[src/rtl/bcd_scan_ctrl.sv]
// Two-digit BCD scan controller: accepts a 4-bit value through valid/ready and
// time-multiplexes tens/units onto one BCD bus, committing new values only at frame boundaries.
module bcd_scan_ctrl #(
  parameter int unsigned REFRESH_DIV = 50000,
  parameter bit          BLANK_LZ    = 1'b1
) (
  input  logic       clk,
  input  logic       rst_n,
  input  logic [3:0] bin_in,
  input  logic       load_valid,
  output logic       load_ready,
  output logic [3:0] digit_bcd,
  output logic [1:0] digit_sel,
  output logic [3:0] value_q,
  output logic       frame_done
);

  localparam int unsigned CNT_W = (REFRESH_DIV > 2) ? $clog2(REFRESH_DIV) : 1;
  localparam logic [CNT_W-1:0] TERM_CNT = CNT_W'(REFRESH_DIV - 1);
  localparam logic [3:0] BCD_BLANK = 4'hF;
  localparam logic [1:0] SEL_UNITS = 2'b10;
  localparam logic [1:0] SEL_TENS  = 2'b01;
  localparam logic [1:0] SEL_OFF   = 2'b11;

  typedef enum logic {
    UNI = 1'b0,
    DEC = 1'b1
  } state_t;

  state_t           state, state_d;
  logic [CNT_W-1:0] div_cnt, div_cnt_d;
  logic [3:0]       pend, pend_d;
  logic             ready, ready_d;
  logic [3:0]       value, value_d;
  logic [3:0]       bcd, bcd_d;
  logic [1:0]       sel, sel_d;
  logic             fdone, fdone_d;

  logic             terminal;
  logic             boundary;
  logic             accept;
  logic             commit;
  logic             tens;
  logic [3:0]       units;

  // State, counter, handshake and display registers
  always_ff @(posedge clk or negedge rst_n) begin
    if (!rst_n) begin
      state   <= UNI;
      div_cnt <= '0;
      pend    <= '0;
      ready   <= 1'b1;
      value   <= '0;
      bcd     <= '0;
      sel     <= SEL_UNITS;
      fdone   <= 1'b0;
    end else begin
      state   <= state_d;
      div_cnt <= div_cnt_d;
      pend    <= pend_d;
      ready   <= ready_d;
      value   <= value_d;
      bcd     <= bcd_d;
      sel     <= sel_d;
      fdone   <= fdone_d;
    end
  end

  // Next-state, commit and digit selection
  always_comb begin
    state_d   = state;
    div_cnt_d = div_cnt + CNT_W'(1);
    pend_d    = pend;
    ready_d   = ready;
    value_d   = value;
    bcd_d     = bcd;
    sel_d     = sel;
    fdone_d   = 1'b0;
    tens      = 1'b0;
    units     = '0;

    terminal = (div_cnt == TERM_CNT);
    boundary = terminal && (state == DEC);
    accept   = load_valid && ready;
    commit   = boundary && !ready;

    if (terminal) begin
      div_cnt_d = '0;
      state_d   = (state == UNI) ? DEC : UNI;
    end

    // Accept and commit are mutually exclusive: accept needs an empty slot, commit a full one
    if (accept) begin
      pend_d  = bin_in;
      ready_d = 1'b0;
    end else if (commit) begin
      value_d = pend;
      ready_d = 1'b1;
    end

    // Pulse is registered so it is high during the boundary cycle itself
    fdone_d = (state_d == DEC) && (div_cnt_d == TERM_CNT);

    tens  = (value_d >= 4'd10);
    units = tens ? (value_d - 4'd10) : value_d;

    if (state_d == UNI) begin
      sel_d = SEL_UNITS;
      bcd_d = units;
    end else if (!tens && BLANK_LZ) begin
      sel_d = SEL_OFF;
      bcd_d = BCD_BLANK;
    end else begin
      sel_d = SEL_TENS;
      bcd_d = {3'b000, tens};
    end
  end

  assign load_ready = ready;
  assign digit_bcd  = bcd;
  assign digit_sel  = sel;
  assign value_q    = value;
  assign frame_done = fdone;

endmodule

[config.mk]
export PLATFORM = ihp-sg13g2
export DESIGN_NAME = bcd_scan_ctrl
export DESIGN_NICKNAME = d
export VERILOG_FILES = /design/src/rtl/bcd_scan_ctrl.sv
export SDC_FILE = /design/constraint.sdc
export NUM_CORES = 1
export LEC_CHECK = 0
export ABC_CLOCK_PERIOD_IN_PS = 2800
export BUFFER_PORTS_ARGS = -buffer_cell sg13g2_buf_4
export CAP_MARGIN = 20
export CORE_MARGIN = 35
export CORE_UTILIZATION = 35
export DETAILED_ROUTE_END_ITERATION = 10
export PLACE_DENSITY = 0.57
export SYNTH_ARGS = -nofsm -noshare
export SYNTH_HDL_FRONTEND = slang
export SYNTH_SLANG_ARGS = --single-unit
[constraint.sdc]
create_clock -name clk -period 2.8 [get_ports clk]
set_input_delay 0.42 -clock clk [delete_from_list [all_inputs] [get_ports clk]]
set_output_delay 0.42 -clock clk [all_outputs]
set_load 0.02 [all_outputs]
Yosys cells after proc, flatten, opt, wreduce, memory -nomap -nowiden
Index checks and enable logic that the tools add are counted.

Latch bits: 0. Memory bits (writable): 0. Memories: 0. Bits in registers: 33. Bits in read-only memories: 0. Output and inout port bits: 12.

Shift operators: 0. Div/mod/pow operators: 0. Multipliers: 0. $lt $le $gt $ge: 1. Add/sub/neg operators: 2. Equality and inequality tests: 2. Muxes and demuxes: 12. Reduce and logical (&&, ||, !) cells: 6. Bitwise gates (word level): 0.

Operators with widths (number): $eq 16x16->1 const B (2); $mux 4 (5); $add 16x1->16 const B (1); $mux 16 (1); $ge 4x4->1 const B (1); $logic_and 1x1->1 (4); $mux 1 (4); $mux 2 (2); $sub 4x4->4 const B (1); $reduce_bool 2->1 (1); $logic_not 1->1 (1).

Depth between registers and ports, before layout
Gate-level depths: netlist of the first run.

Depth after elaboration: 8. Mapped depth: 8. Mapped depth without buffers: 6.

Worst setup path after synthesis of the first run
No wires, ideal clock.

Kind: register to register. Start: register div_cnt[0]. End: register fdone (netlist: frame_done). Data arrival time: 1279 ps. Buffers on the path: 1. Setup time: 118 ps. Required time: 2682 ps. Stages on the path, launching flop included: 8. Path slack: 1403 ps. Path through: dfrbpq_1 > and4_1 > buf_8 > and4_2 > nand4_1 > or3_1 > nand2_1 > and3_1.

Word-level cells in the longest chain between the ends: 4. Elaborated cells between the ends (all ways): 6.

RTL lines: start: declaration (RTL line 31) `logic [CNT_W-1:0] div_cnt, div_cnt_d;`; start signal: assignment (RTL line 59) `div_cnt <= div_cnt_d;`; $add 16x1->16 or $eq 16x16->1 (tied branches) (RTL line 72, 82); $mux 16 (RTL line 87) `if (terminal) begin`; $eq 16x16->1 (RTL line 102) `fdone_d = (state_d == DEC) && (div_cnt_d == TERM_CNT);`; $logic_and 1x1->1 (*) (RTL line 102); named net fdone_d (RTL line 37) `logic fdone, fdone_d;`; end signal: assignment (RTL line 65) `fdone <= fdone_d;`; end: declaration (RTL line 37).

Mark *: on every way through the listed nets, which the timed path passes. The rest lies on a longest branch. A chain may end at the register's enable or synchronous reset.

Worst setup path in the final report of the first run
Start: register div_cnt[0]. End: register bcd[3] (netlist: digit_bcd[3]).

Word-level cells in the longest chain between the ends: 8. Elaborated cells between the ends (all ways): 11.

RTL lines: $eq 16x16->1 (*) (RTL line 82) `terminal = (div_cnt == TERM_CNT);`; $logic_and 1x1->1 (RTL line 83) `boundary = terminal && (state == DEC);`; $logic_and 1x1->1 (RTL line 85) `commit = boundary && !ready;`; $mux 4 (RTL line 96) `end else if (commit) begin`; $mux 4 (RTL line 93) `if (accept) begin`; $sub 4x4->4 or $ge 4x4->1 (tied branches) (RTL line 105, 104); $mux 4, on equally long branches (RTL line 105, 110); $mux 4 (*) (RTL line 107) `if (state_d == UNI) begin`; named net bcd_d[3] (RTL line 35) `logic [3:0] bcd, bcd_d;`; end signal: assignment (RTL line 54) `bcd <= '0;`; end signal: assignment (RTL line 63) `bcd <= bcd_d;`; end: declaration (RTL line 35).

Marked as above.

==> flow_summary.ini, run 1 <==
[run_status]
outcome = finished clean

[clock_tree]
cts.hold.buffers_added = 0
cts_max_level = 3
cts_buffers = 9
tritoncts = done
cts_resized = 0
worstSkewPairLatency_ns = 0.22
clkSinkCount = 32
postCtsSetupBuffers = 0
root_buffer = buf_4
clk_pin_slew_ns = 0.04
clk_path_buf_depth = 2

[die]
rows = 22
die_area_um2 = 24600
die_w_um = 157
tap_cells = 0
initial_core_util_pct = 36.6
die_h_um = 157
core_um2 = 7220
io_pins = 19

[timing]
worst_pin_slew_ns = 0.428
slew_headroom_pct = 82.9
finalSetupViolCount = 0
min_period_over_period_pct = 57.4
hold_viol = 0
layout_setup_ws_ns = 1.19
setup_tns_ns = 0
finalMaxSlewViolations = 0
fin_worst_skew_ns = 0.00390
period_needed_ns = 1.61
drv_fanout = 0
rsz0062_at_grt = no
fmax_ghz = 0.623

[routing]
num_vias = 988
firstDrtPassIters = 4
ant_nets = 0
drc = 0
viasPerCell = 6.02
wl_metal3_um = 1870
drt-total-wl_um = 4220
dr_wl_metal4_um = 19
wl_metal2_um = 2330
dr.first_iter.drc_count = 28
wire_per_inst_um = 25.7

[setup_path]
cp_max_fo = 8
crit_type = register to register
setup.worst_path.end_class = register
crit_arrival_ns = 1.70
start_kind = register
r2r_start = div_cnt[0]
reg2reg_depth = 6
regToRegSetupSlack_ns = 1.19
critPathRequiredTime_ns = 2.90
rr_endpoint = digit_bcd[3]

[yosys]
synth_seq_area_share_pct = 59.3
yosys.area.top_type_share_pct = 59.3
synth_compound_area_share_pct = 2.74
synthXorXnorAreaFrac_pct = 8.78
synthesis.area_um2 = 2650
synthMuxAreaShare_pct = 6.17
postSynthAreaPerCell_um2 = 19.7
synth_top_cell_by_area = dfrbpq_1
synthCells = 134
synth_comb_area_leader = simple AND/OR/NAND/NOR gates
ys_ff_latch = 32
post_synth_and_or_nand_nor_area_fraction_pct = 20.0
synthTopCellsByArea = dfrbpq_1 59%, mux2_1 6.2%, xnor2_1 6.0%, nor2_1 4.1%, nand2_1 2.7%
yosysWarnings = 1
synthDistinctLibCells = 25
synth.net_count = 141

[pwr]
peakVddDrop_v = 0.00134
powerDensity_nw_per_um2 = 281
p_leak_nw = 276

[global_routing]
use_metal4_pct = 0
antenna_found_initial = 0
busiest_layer = Metal2
metal3_usage_pct = 4.10
grt_start_max_net_pins = 9
grt_pass1_vias = 1048
grt_pass1_wl_um = 6650
grt-ovfl-total = 0
use_metal2_pct = 6.26
track_usage_pct = 2.53

[finish]
drive_gt1_share_pct = 17.7
final_cells = 164
diodes = 0
layout.nets = 173
final_cell_area_um2 = 3040
fin_util_pct = 42.1
areaGrowthSynthToFinish_pct = 15.0

[placed_design]
hpwl_um = 3380
place_area_um2 = 2910
gp_congestion = 0.485
dp_slack_ns = 1.20
portBuffers = 18
dp.cells = 155

[min_path]
worst_hold_path.endpoint = div_cnt[5]
hp-start = div_cnt[5]
min_path_type = register to register
hold_path_depth = 1

[job]
max_cap_viol_count = 0
==> cells by family (layout without fill, tap and decap cells) <==
group,after synthesis,after routing
flip-flops,32,32
AO/OA/AOI/OAI,8,8
buffers and inverters,11,41
multiplexers,9,9
AND/OR/NAND/NOR,58,58
XOR/XNOR,16,16
==> metrics by stage <==
stage | hold slack (ns) | power (mW)
global placement | 0.280 | 0.644
detailed placement | 0.289 | 0.645
global route | 0.312 | 0.882
floorplan | 0.267 | 0.631
CTS | 0.300 | 0.864
finish | 0.298 | 0.855
==> registers in the layout, summed over array words and instances (netlist names) <==
| signal | cells |
|---|---|
| digit_bcd | 4 |
| digit_sel | 2 |
| pend | 4 |
| load_ready | 1 |
| value_q | 4 |
| frame_done | 1 |
| div_cnt | 16 |
==> worst max path at each step <==
stage	start	to	slack, ns
2_1_floorplan	div_cnt[0]	frame_done	1.40
3_3_place_gp	div_cnt[0]	frame_done	1.24
3_5_place_dp	div_cnt[0]	frame_done	1.20
4_1_cts	div_cnt[0]	frame_done	1.19
5_1_grt	div_cnt[0]	digit_bcd[3]	1.01
6_report	div_cnt[0]	digit_bcd[3]	1.19
==> placed cells by master (no fill, tap or decap), drive strengths merged <==
cell type,Yosys,layout
a21oi,2,2
and2,3,3
and3,1,1
and4,2,2
buf,3,33
dfrbpq,32,32
inv,8,8
mux2,9,9
nand2,10,10
nand2b,1,1
nand3,7,7
nand3b,1,1
nand4,5,5
nor2,15,15
nor2b,4,4
nor3,3,3
nor4,2,2
o21ai,6,6
or2,3,3
or3,1,1
xnor2,11,11
xor2,5,5
==> report_power, final <==
part	internal [mW]	switching, mW
Clock	0.117	0.0995
Combinational	0.00870	0.00841
Sequential	0.617	0.00372
==> cells in the mapped netlist (all sizes together) <==
library cell,count
inv,8
nor4,2
nand3b,1
a21oi,2
and3,1
nor2b,4
nand2b,1
or3,1
nor3,3
xnor2,11
dfrbpq,32
or2,3
nor2,15
and4,2
and2,3
nand2,10
nand4,5
nand3,7
mux2,9
o21ai,6
xor2,5
buf,3
==> critical path, cell delays in order (launching register included) <==
cell      delay (ns)
dfrbpq_1        0.24
and4_1          0.28
nand3_1         0.16
nor3_1          0.37
xor2_1          0.29
nor2_1          0.09
nor2b_1         0.06
==> layout make-up <==
class / count / area [µm²]
multi-input cells: 91 / 996
inverters: 8 / 43.5
fillers: 443 / 4180
clock buffers: 9 / 131
repair buffers: 24 / 305
flip-flops and latches: 32 / 1570
==> routing by layer <==
| metal | up-vias | share of wire [%] |
|---|---|---|
| Metal5 | - | 0 |
| Metal1 | 533 | - |
| Metal3 | 6 | 44 |
| Metal4 | 0 | 0.45 |
| Metal2 | 449 | 55 |
(Power assumes the default switching activity.)
==> inputs of run 2 (changes only) <==
ABC_CLOCK_PERIOD_IN_PS = 1400   (was 2800)
PLACE_DENSITY = 0.59   (was 0.57)
clock period = 1.4 ns   (was 2.8 ns; I/O delays follow)
==> flow_summary.ini, run 2 (synthesis gave the netlist of run 1 again) <==
[clock_tree]
clkSinkCount = 32
worstSkewPairLatency_ns = 0.22
cts.hold.buffers_added = 0
clk_path_buf_depth = 2
root_buffer = buf_4
cts_max_level = 3
tritoncts = done
clk_pin_slew_ns = 0.04
cts_buffers = 9

[pwr]
peakVddDrop_v = 0.00430
fin_total_pwr_mw = 1.72
p_leak_nw = 269
powerDensity_nw_per_um2 = 544

[global_routing]
track_usage_pct = 2.59
grt_pass1_vias = 1100
grt_pass1_wl_um = 6860
grt-ovfl-total = 0
grt_start_max_net_pins = 9
antenna_found_initial = 0

[routing]
ant_nets = 0
viasPerCell = 5.85
wire_per_inst_um = 24.9
drt-total-wl_um = 4420
drc = 0
num_vias = 1041
firstDrtPassIters = 4
dr.first_iter.drc_count = 36

[finish]
areaGrowthSynthToFinish_pct = 19.3
diodes = 0
final_cells = 178
final_cell_mix = 32 x dfrbpq_1, 28 x buf_4, 17 x buf_1
layout_commonest_cell = dfrbpq_1
largest_reg_flops = 16
final_cell_area_um2 = 3160
regMostFlops = div_cnt
drive_gt1_share_pct = 18.0
layout.nets = 187

[die]
io_pins = 19
die_h_um = 157
rows = 22
die_area_um2 = 24600
initial_core_util_pct = 36.6
die_w_um = 157
core_um2 = 7220
tap_cells = 0

[setup_path]
crit_arrival_ns = 1.43
reg2reg_depth = 7
crit_path_max_incr_delay_ns = 0.25
critPathBufInv = 1
r2r_start = div_cnt[0]
crit_slowest_cell = and4_2
setup.worst_path.end_class = register
regToRegSetupSlack_ns = 0.07
critical_path.cell_chain = and4_1, and4_2, nand4_1, buf_1, or3_1, nand2_1, and3_1
critPathTopFamily = simple AND/OR/NAND/NOR gates
crit_type = register to register
start_kind = register
critPathRequiredTime_ns = 1.50
cp_max_fo = 5
rr_endpoint = frame_done

[timing]
slew_headroom_pct = 90.9
finalMaxSlewViolations = 0
period_needed_ns = 1.33
min_period_over_period_pct = 95.2
hold_viol = 0
finalSetupViolCount = 0
worst_pin_slew_ns = 0.229
rsz0062_at_grt = yes
setup_tns_ns = 0
fin_worst_skew_ns = 0.00475
fmax_ghz = 0.751
drv_fanout = 0
hold_slack_ns = 0.180

[run_status]
outcome = finished clean

[min_path]
min_path_type = primary input to asynchronous set/reset pin

[placed_design]
dp.cells = 166
place_area_um2 = 3000
gp_congestion = 0.478
portBuffers = 18
hpwl_um = 3490

[job]
max_cap_viol_count = 0
run 2: worst max-delay path by stage:
stage	cells after the start	slack [ns]	to	start
after floorplan	7	0.003	frame_done	div_cnt[0]
after global routing	7	-0.0004	digit_bcd[3]	div_cnt[0]
final	7	0.07	frame_done	div_cnt[0]
after detailed placement	7	0.07	digit_bcd[2]	div_cnt[0]
after CTS	7	0.05	digit_bcd[2]	div_cnt[0]
after global placement	8	0.09	digit_bcd[2]	div_cnt[10]
run 2: layout make-up:
class / count / area (µm²)
Multi-Input combinational cell: 91 / 996
Fill cell: 439 / 4070
Inverter: 8 / 43.5
Sequential cell: 32 / 1570
Timing Repair Buffer: 38 / 417
Clock buffer: 9 / 131
run 2: where the power goes:
| part | switching [mW] | internal [mW] | total [mW] |
|---|---|---|---|
| logic | 0.0163 | 0.0181 | 0.0344 |
| clock network | 0.206 | 0.234 | 0.440 |
| registers | 0.00746 | 1.23 | 1.24 |
| total | 0.230 | 1.49 | 1.72 |
run 2: per-layer routing:
metal	up-vias	track usage, %	routed length, µm
Metal1	566	-	-
Metal2	465	6.71	2580
Metal3	10	3.96	1820
Metal4	0	0	31
Metal5	-	0	0
run 2: what timing repair did:
| item | CTS | global route |
|---|---|---|
| resized for setup | 0 | 2 |
| setup buffers | 0 | 3 |
| endpoints found under the setup margin | 0 | 6 |
run 2: stage by stage:
stage / worst slack (ns) / util [%]
CTS: 0.0528 / 43.3
global route: -0.000424 / 43.7
finish: 0.0677 / 43.7
global placement: 0.0853 / 41.5
floorplan: 0.00261 / -
detailed placement: 0.0730 / 41.5
==> inputs of run 3 (changes only) <==
CTS_BUF_LIST = sg13g2_buf_8   (was unset)
==> flow_summary.ini, run 3 (synthesis gave the netlist of run 1 again) <==
[run_status]
outcome = finished clean

[pwr]
pwr-share-comb_pct = 1.7
p_int_mw = 1.73
seqPwrFrac_pct = 62.3
pwr-share-clk_pct = 36.0
p_leak_nw = 269
p_sw_share_pct = 13.6
switchingPower_mw = 0.272
peakVddDrop_v = 0.00492
powerDensity_nw_per_um2 = 620

[setup_path]
setup.worst_path.end_class = register
start_kind = register
crit_type = register to register
cp_max_fo = 6
critPathBufInv = 2
crit_arrival_ns = 1.34
critPathRequiredTime_ns = 1.43
crit_slowest_cell = dfrbpq_1
critPathTopFamily = simple AND/OR/NAND/NOR gates
critical_path.cell_chain = nor2_1, nand4_1, buf_1, nor4_2, buf_4, mux2_1, nand3_1, o21ai_1
crit_path_max_incr_delay_ns = 0.21

[global_routing]
grt_start_max_net_pins = 9
antenna_found_initial = 0
grt_pass1_vias = 1081
grt-ovfl-total = 0
grt_pass1_wl_um = 6810
track_usage_pct = 2.58

[finish]
largest_reg_flops = 16
layout_commonest_cell = dfrbpq_1
diodes = 0
areaGrowthSynthToFinish_pct = 21.8
layout.nets = 185
drive_gt1_share_pct = 18.2
final_cells = 176
regMostFlops = div_cnt
n_fill_cell = 429
final_cell_mix = 32 x dfrbpq_1, 19 x buf_4, 15 x nor2_1, 15 x buf_1, 11 x xnor2_1
final_cell_area_um2 = 3220

[placed_design]
gp_congestion = 0.478
dp.cells = 166
dp_slack_ns = 0.0730
hpwl_um = 3490
place_area_um2 = 3000
portBuffers = 18

[routing]
viasPerCell = 5.85
dr.first_iter.drc_count = 31
wire_per_inst_um = 25.0
num_vias = 1030
firstDrtPassIters = 4
drt-total-wl_um = 4410
ant_nets = 0
drc = 0

[timing]
finalSetupViolCount = 0
finalMaxSlewViolations = 0
hold_viol = 0
setup_tns_ns = 0
layout_setup_ws_ns = 0.0994
period_needed_ns = 1.30
slew_headroom_pct = 91.3
drv_fanout = 0
worst_pin_slew_ns = 0.219
fmax_ghz = 0.769
min_period_over_period_pct = 92.9
fin_worst_skew_ns = 0.00244
rsz0062_at_grt = no

[die]
die_w_um = 157
die_h_um = 157
initial_core_util_pct = 36.6
io_pins = 19
tap_cells = 0
core_um2 = 7220
die_area_um2 = 24600
rows = 22

[clock_tree]
cts.hold.buffers_added = 0
clk_pin_slew_ns = 0.03
cts_buffers = 9
tritoncts = done
cts_max_level = 3
clk_path_buf_depth = 2
worstSkewPairLatency_ns = 0.17
clkSinkCount = 32
root_buffer = buf_8

[min_path]
min_path_type = primary input to register

[job]
max_cap_viol_count = 0
run 3: cell types whose count changed in the layout (fill, tap and decap cells not counted):
cell	before	now
buf_4	28	19
buf_8	0	9
buf_1	17	15
run 3: metal layers:
metal / part of all wire, % / routed length, µm / GRT usage (%) / vias to the layer above
Metal1: - / - / - / 559
Metal4: 0.91 / 40 / 0 / 0
Metal5: 0 / 0 / 0 / -
Metal3: 41 / 1810 / 4.01 / 11
Metal2: 58 / 2560 / 6.57 / 460
run 3: final timing paths:
path	endpoint	slack, ns	cells after the start	startpoint
worst min-delay path	pend[3]	0.23	2	bin_in[3]
worst min register to register	div_cnt[7]	0.29	1	div_cnt[7]
worst max register to register	digit_bcd[2]	0.1	8	div_cnt[10]
min in group asynchronous	digit_bcd[0]	0.24	1	rst_n
worst max-delay path	digit_bcd[2]	0.1	8	div_cnt[10]
max in group asynchronous	pend[1]	0.76	3	rst_n
run 3: power groups by stage:
| stage | Combinational (mW) | Clock [mW] | Sequential (mW) |
|---|---|---|---|
| after floorplan | 0.0100 | 0 | 1.25 |
| after global placement | 0.0341 | 0 | 1.25 |
| after detailed placement | 0.0348 | 0 | 1.26 |
| after CTS | 0.0348 | 0.730 | 1.25 |
| after global routing | 0.0370 | 0.763 | 1.25 |
| final | 0.0341 | 0.719 | 1.25 |
run 3: worst reg2reg max path, stage delays in order, from the launching register on:
cell	delay (ns)
dfrbpq_1	0.21
nor2_1	0.08
nand4_1	0.15
buf_1	0.14
nor4_2	0.15
buf_4	0.15
mux2_1	0.12
nand3_1	0.08
o21ai_1	0.09
run 3: per-stage QoR:
step | power [mW] | util (%) | hold slack, ns
global placement | 1.29 | 41.5 | 0.279
global route | 2.05 | 44.6 | 0.219
detailed placement | 1.29 | 41.5 | 0.288
CTS | 2.01 | 44.4 | 0.224
finish | 2.00 | 44.6 | 0.233
floorplan | 1.26 | - | 0.267
run 3: final cells by class:
| class | count | area [µm²] | share of cell area, % |
|---|---|---|---|
| Sequential cell | 32 | 1570 | 48.6 |
| Timing Repair Buffer | 36 | 403 | 12.5 |
| Multi-Input combinational cell | 91 | 996 | 30.9 |
| Inverter | 8 | 43.5 | 1.35 |
| Clock buffer | 9 | 212 | 6.59 |
run 3: timing repair:
item                                    CTS  global route
setup buffers                             0             1
endpoints found under the setup margin    0             5
gates resized for setup                   0             2
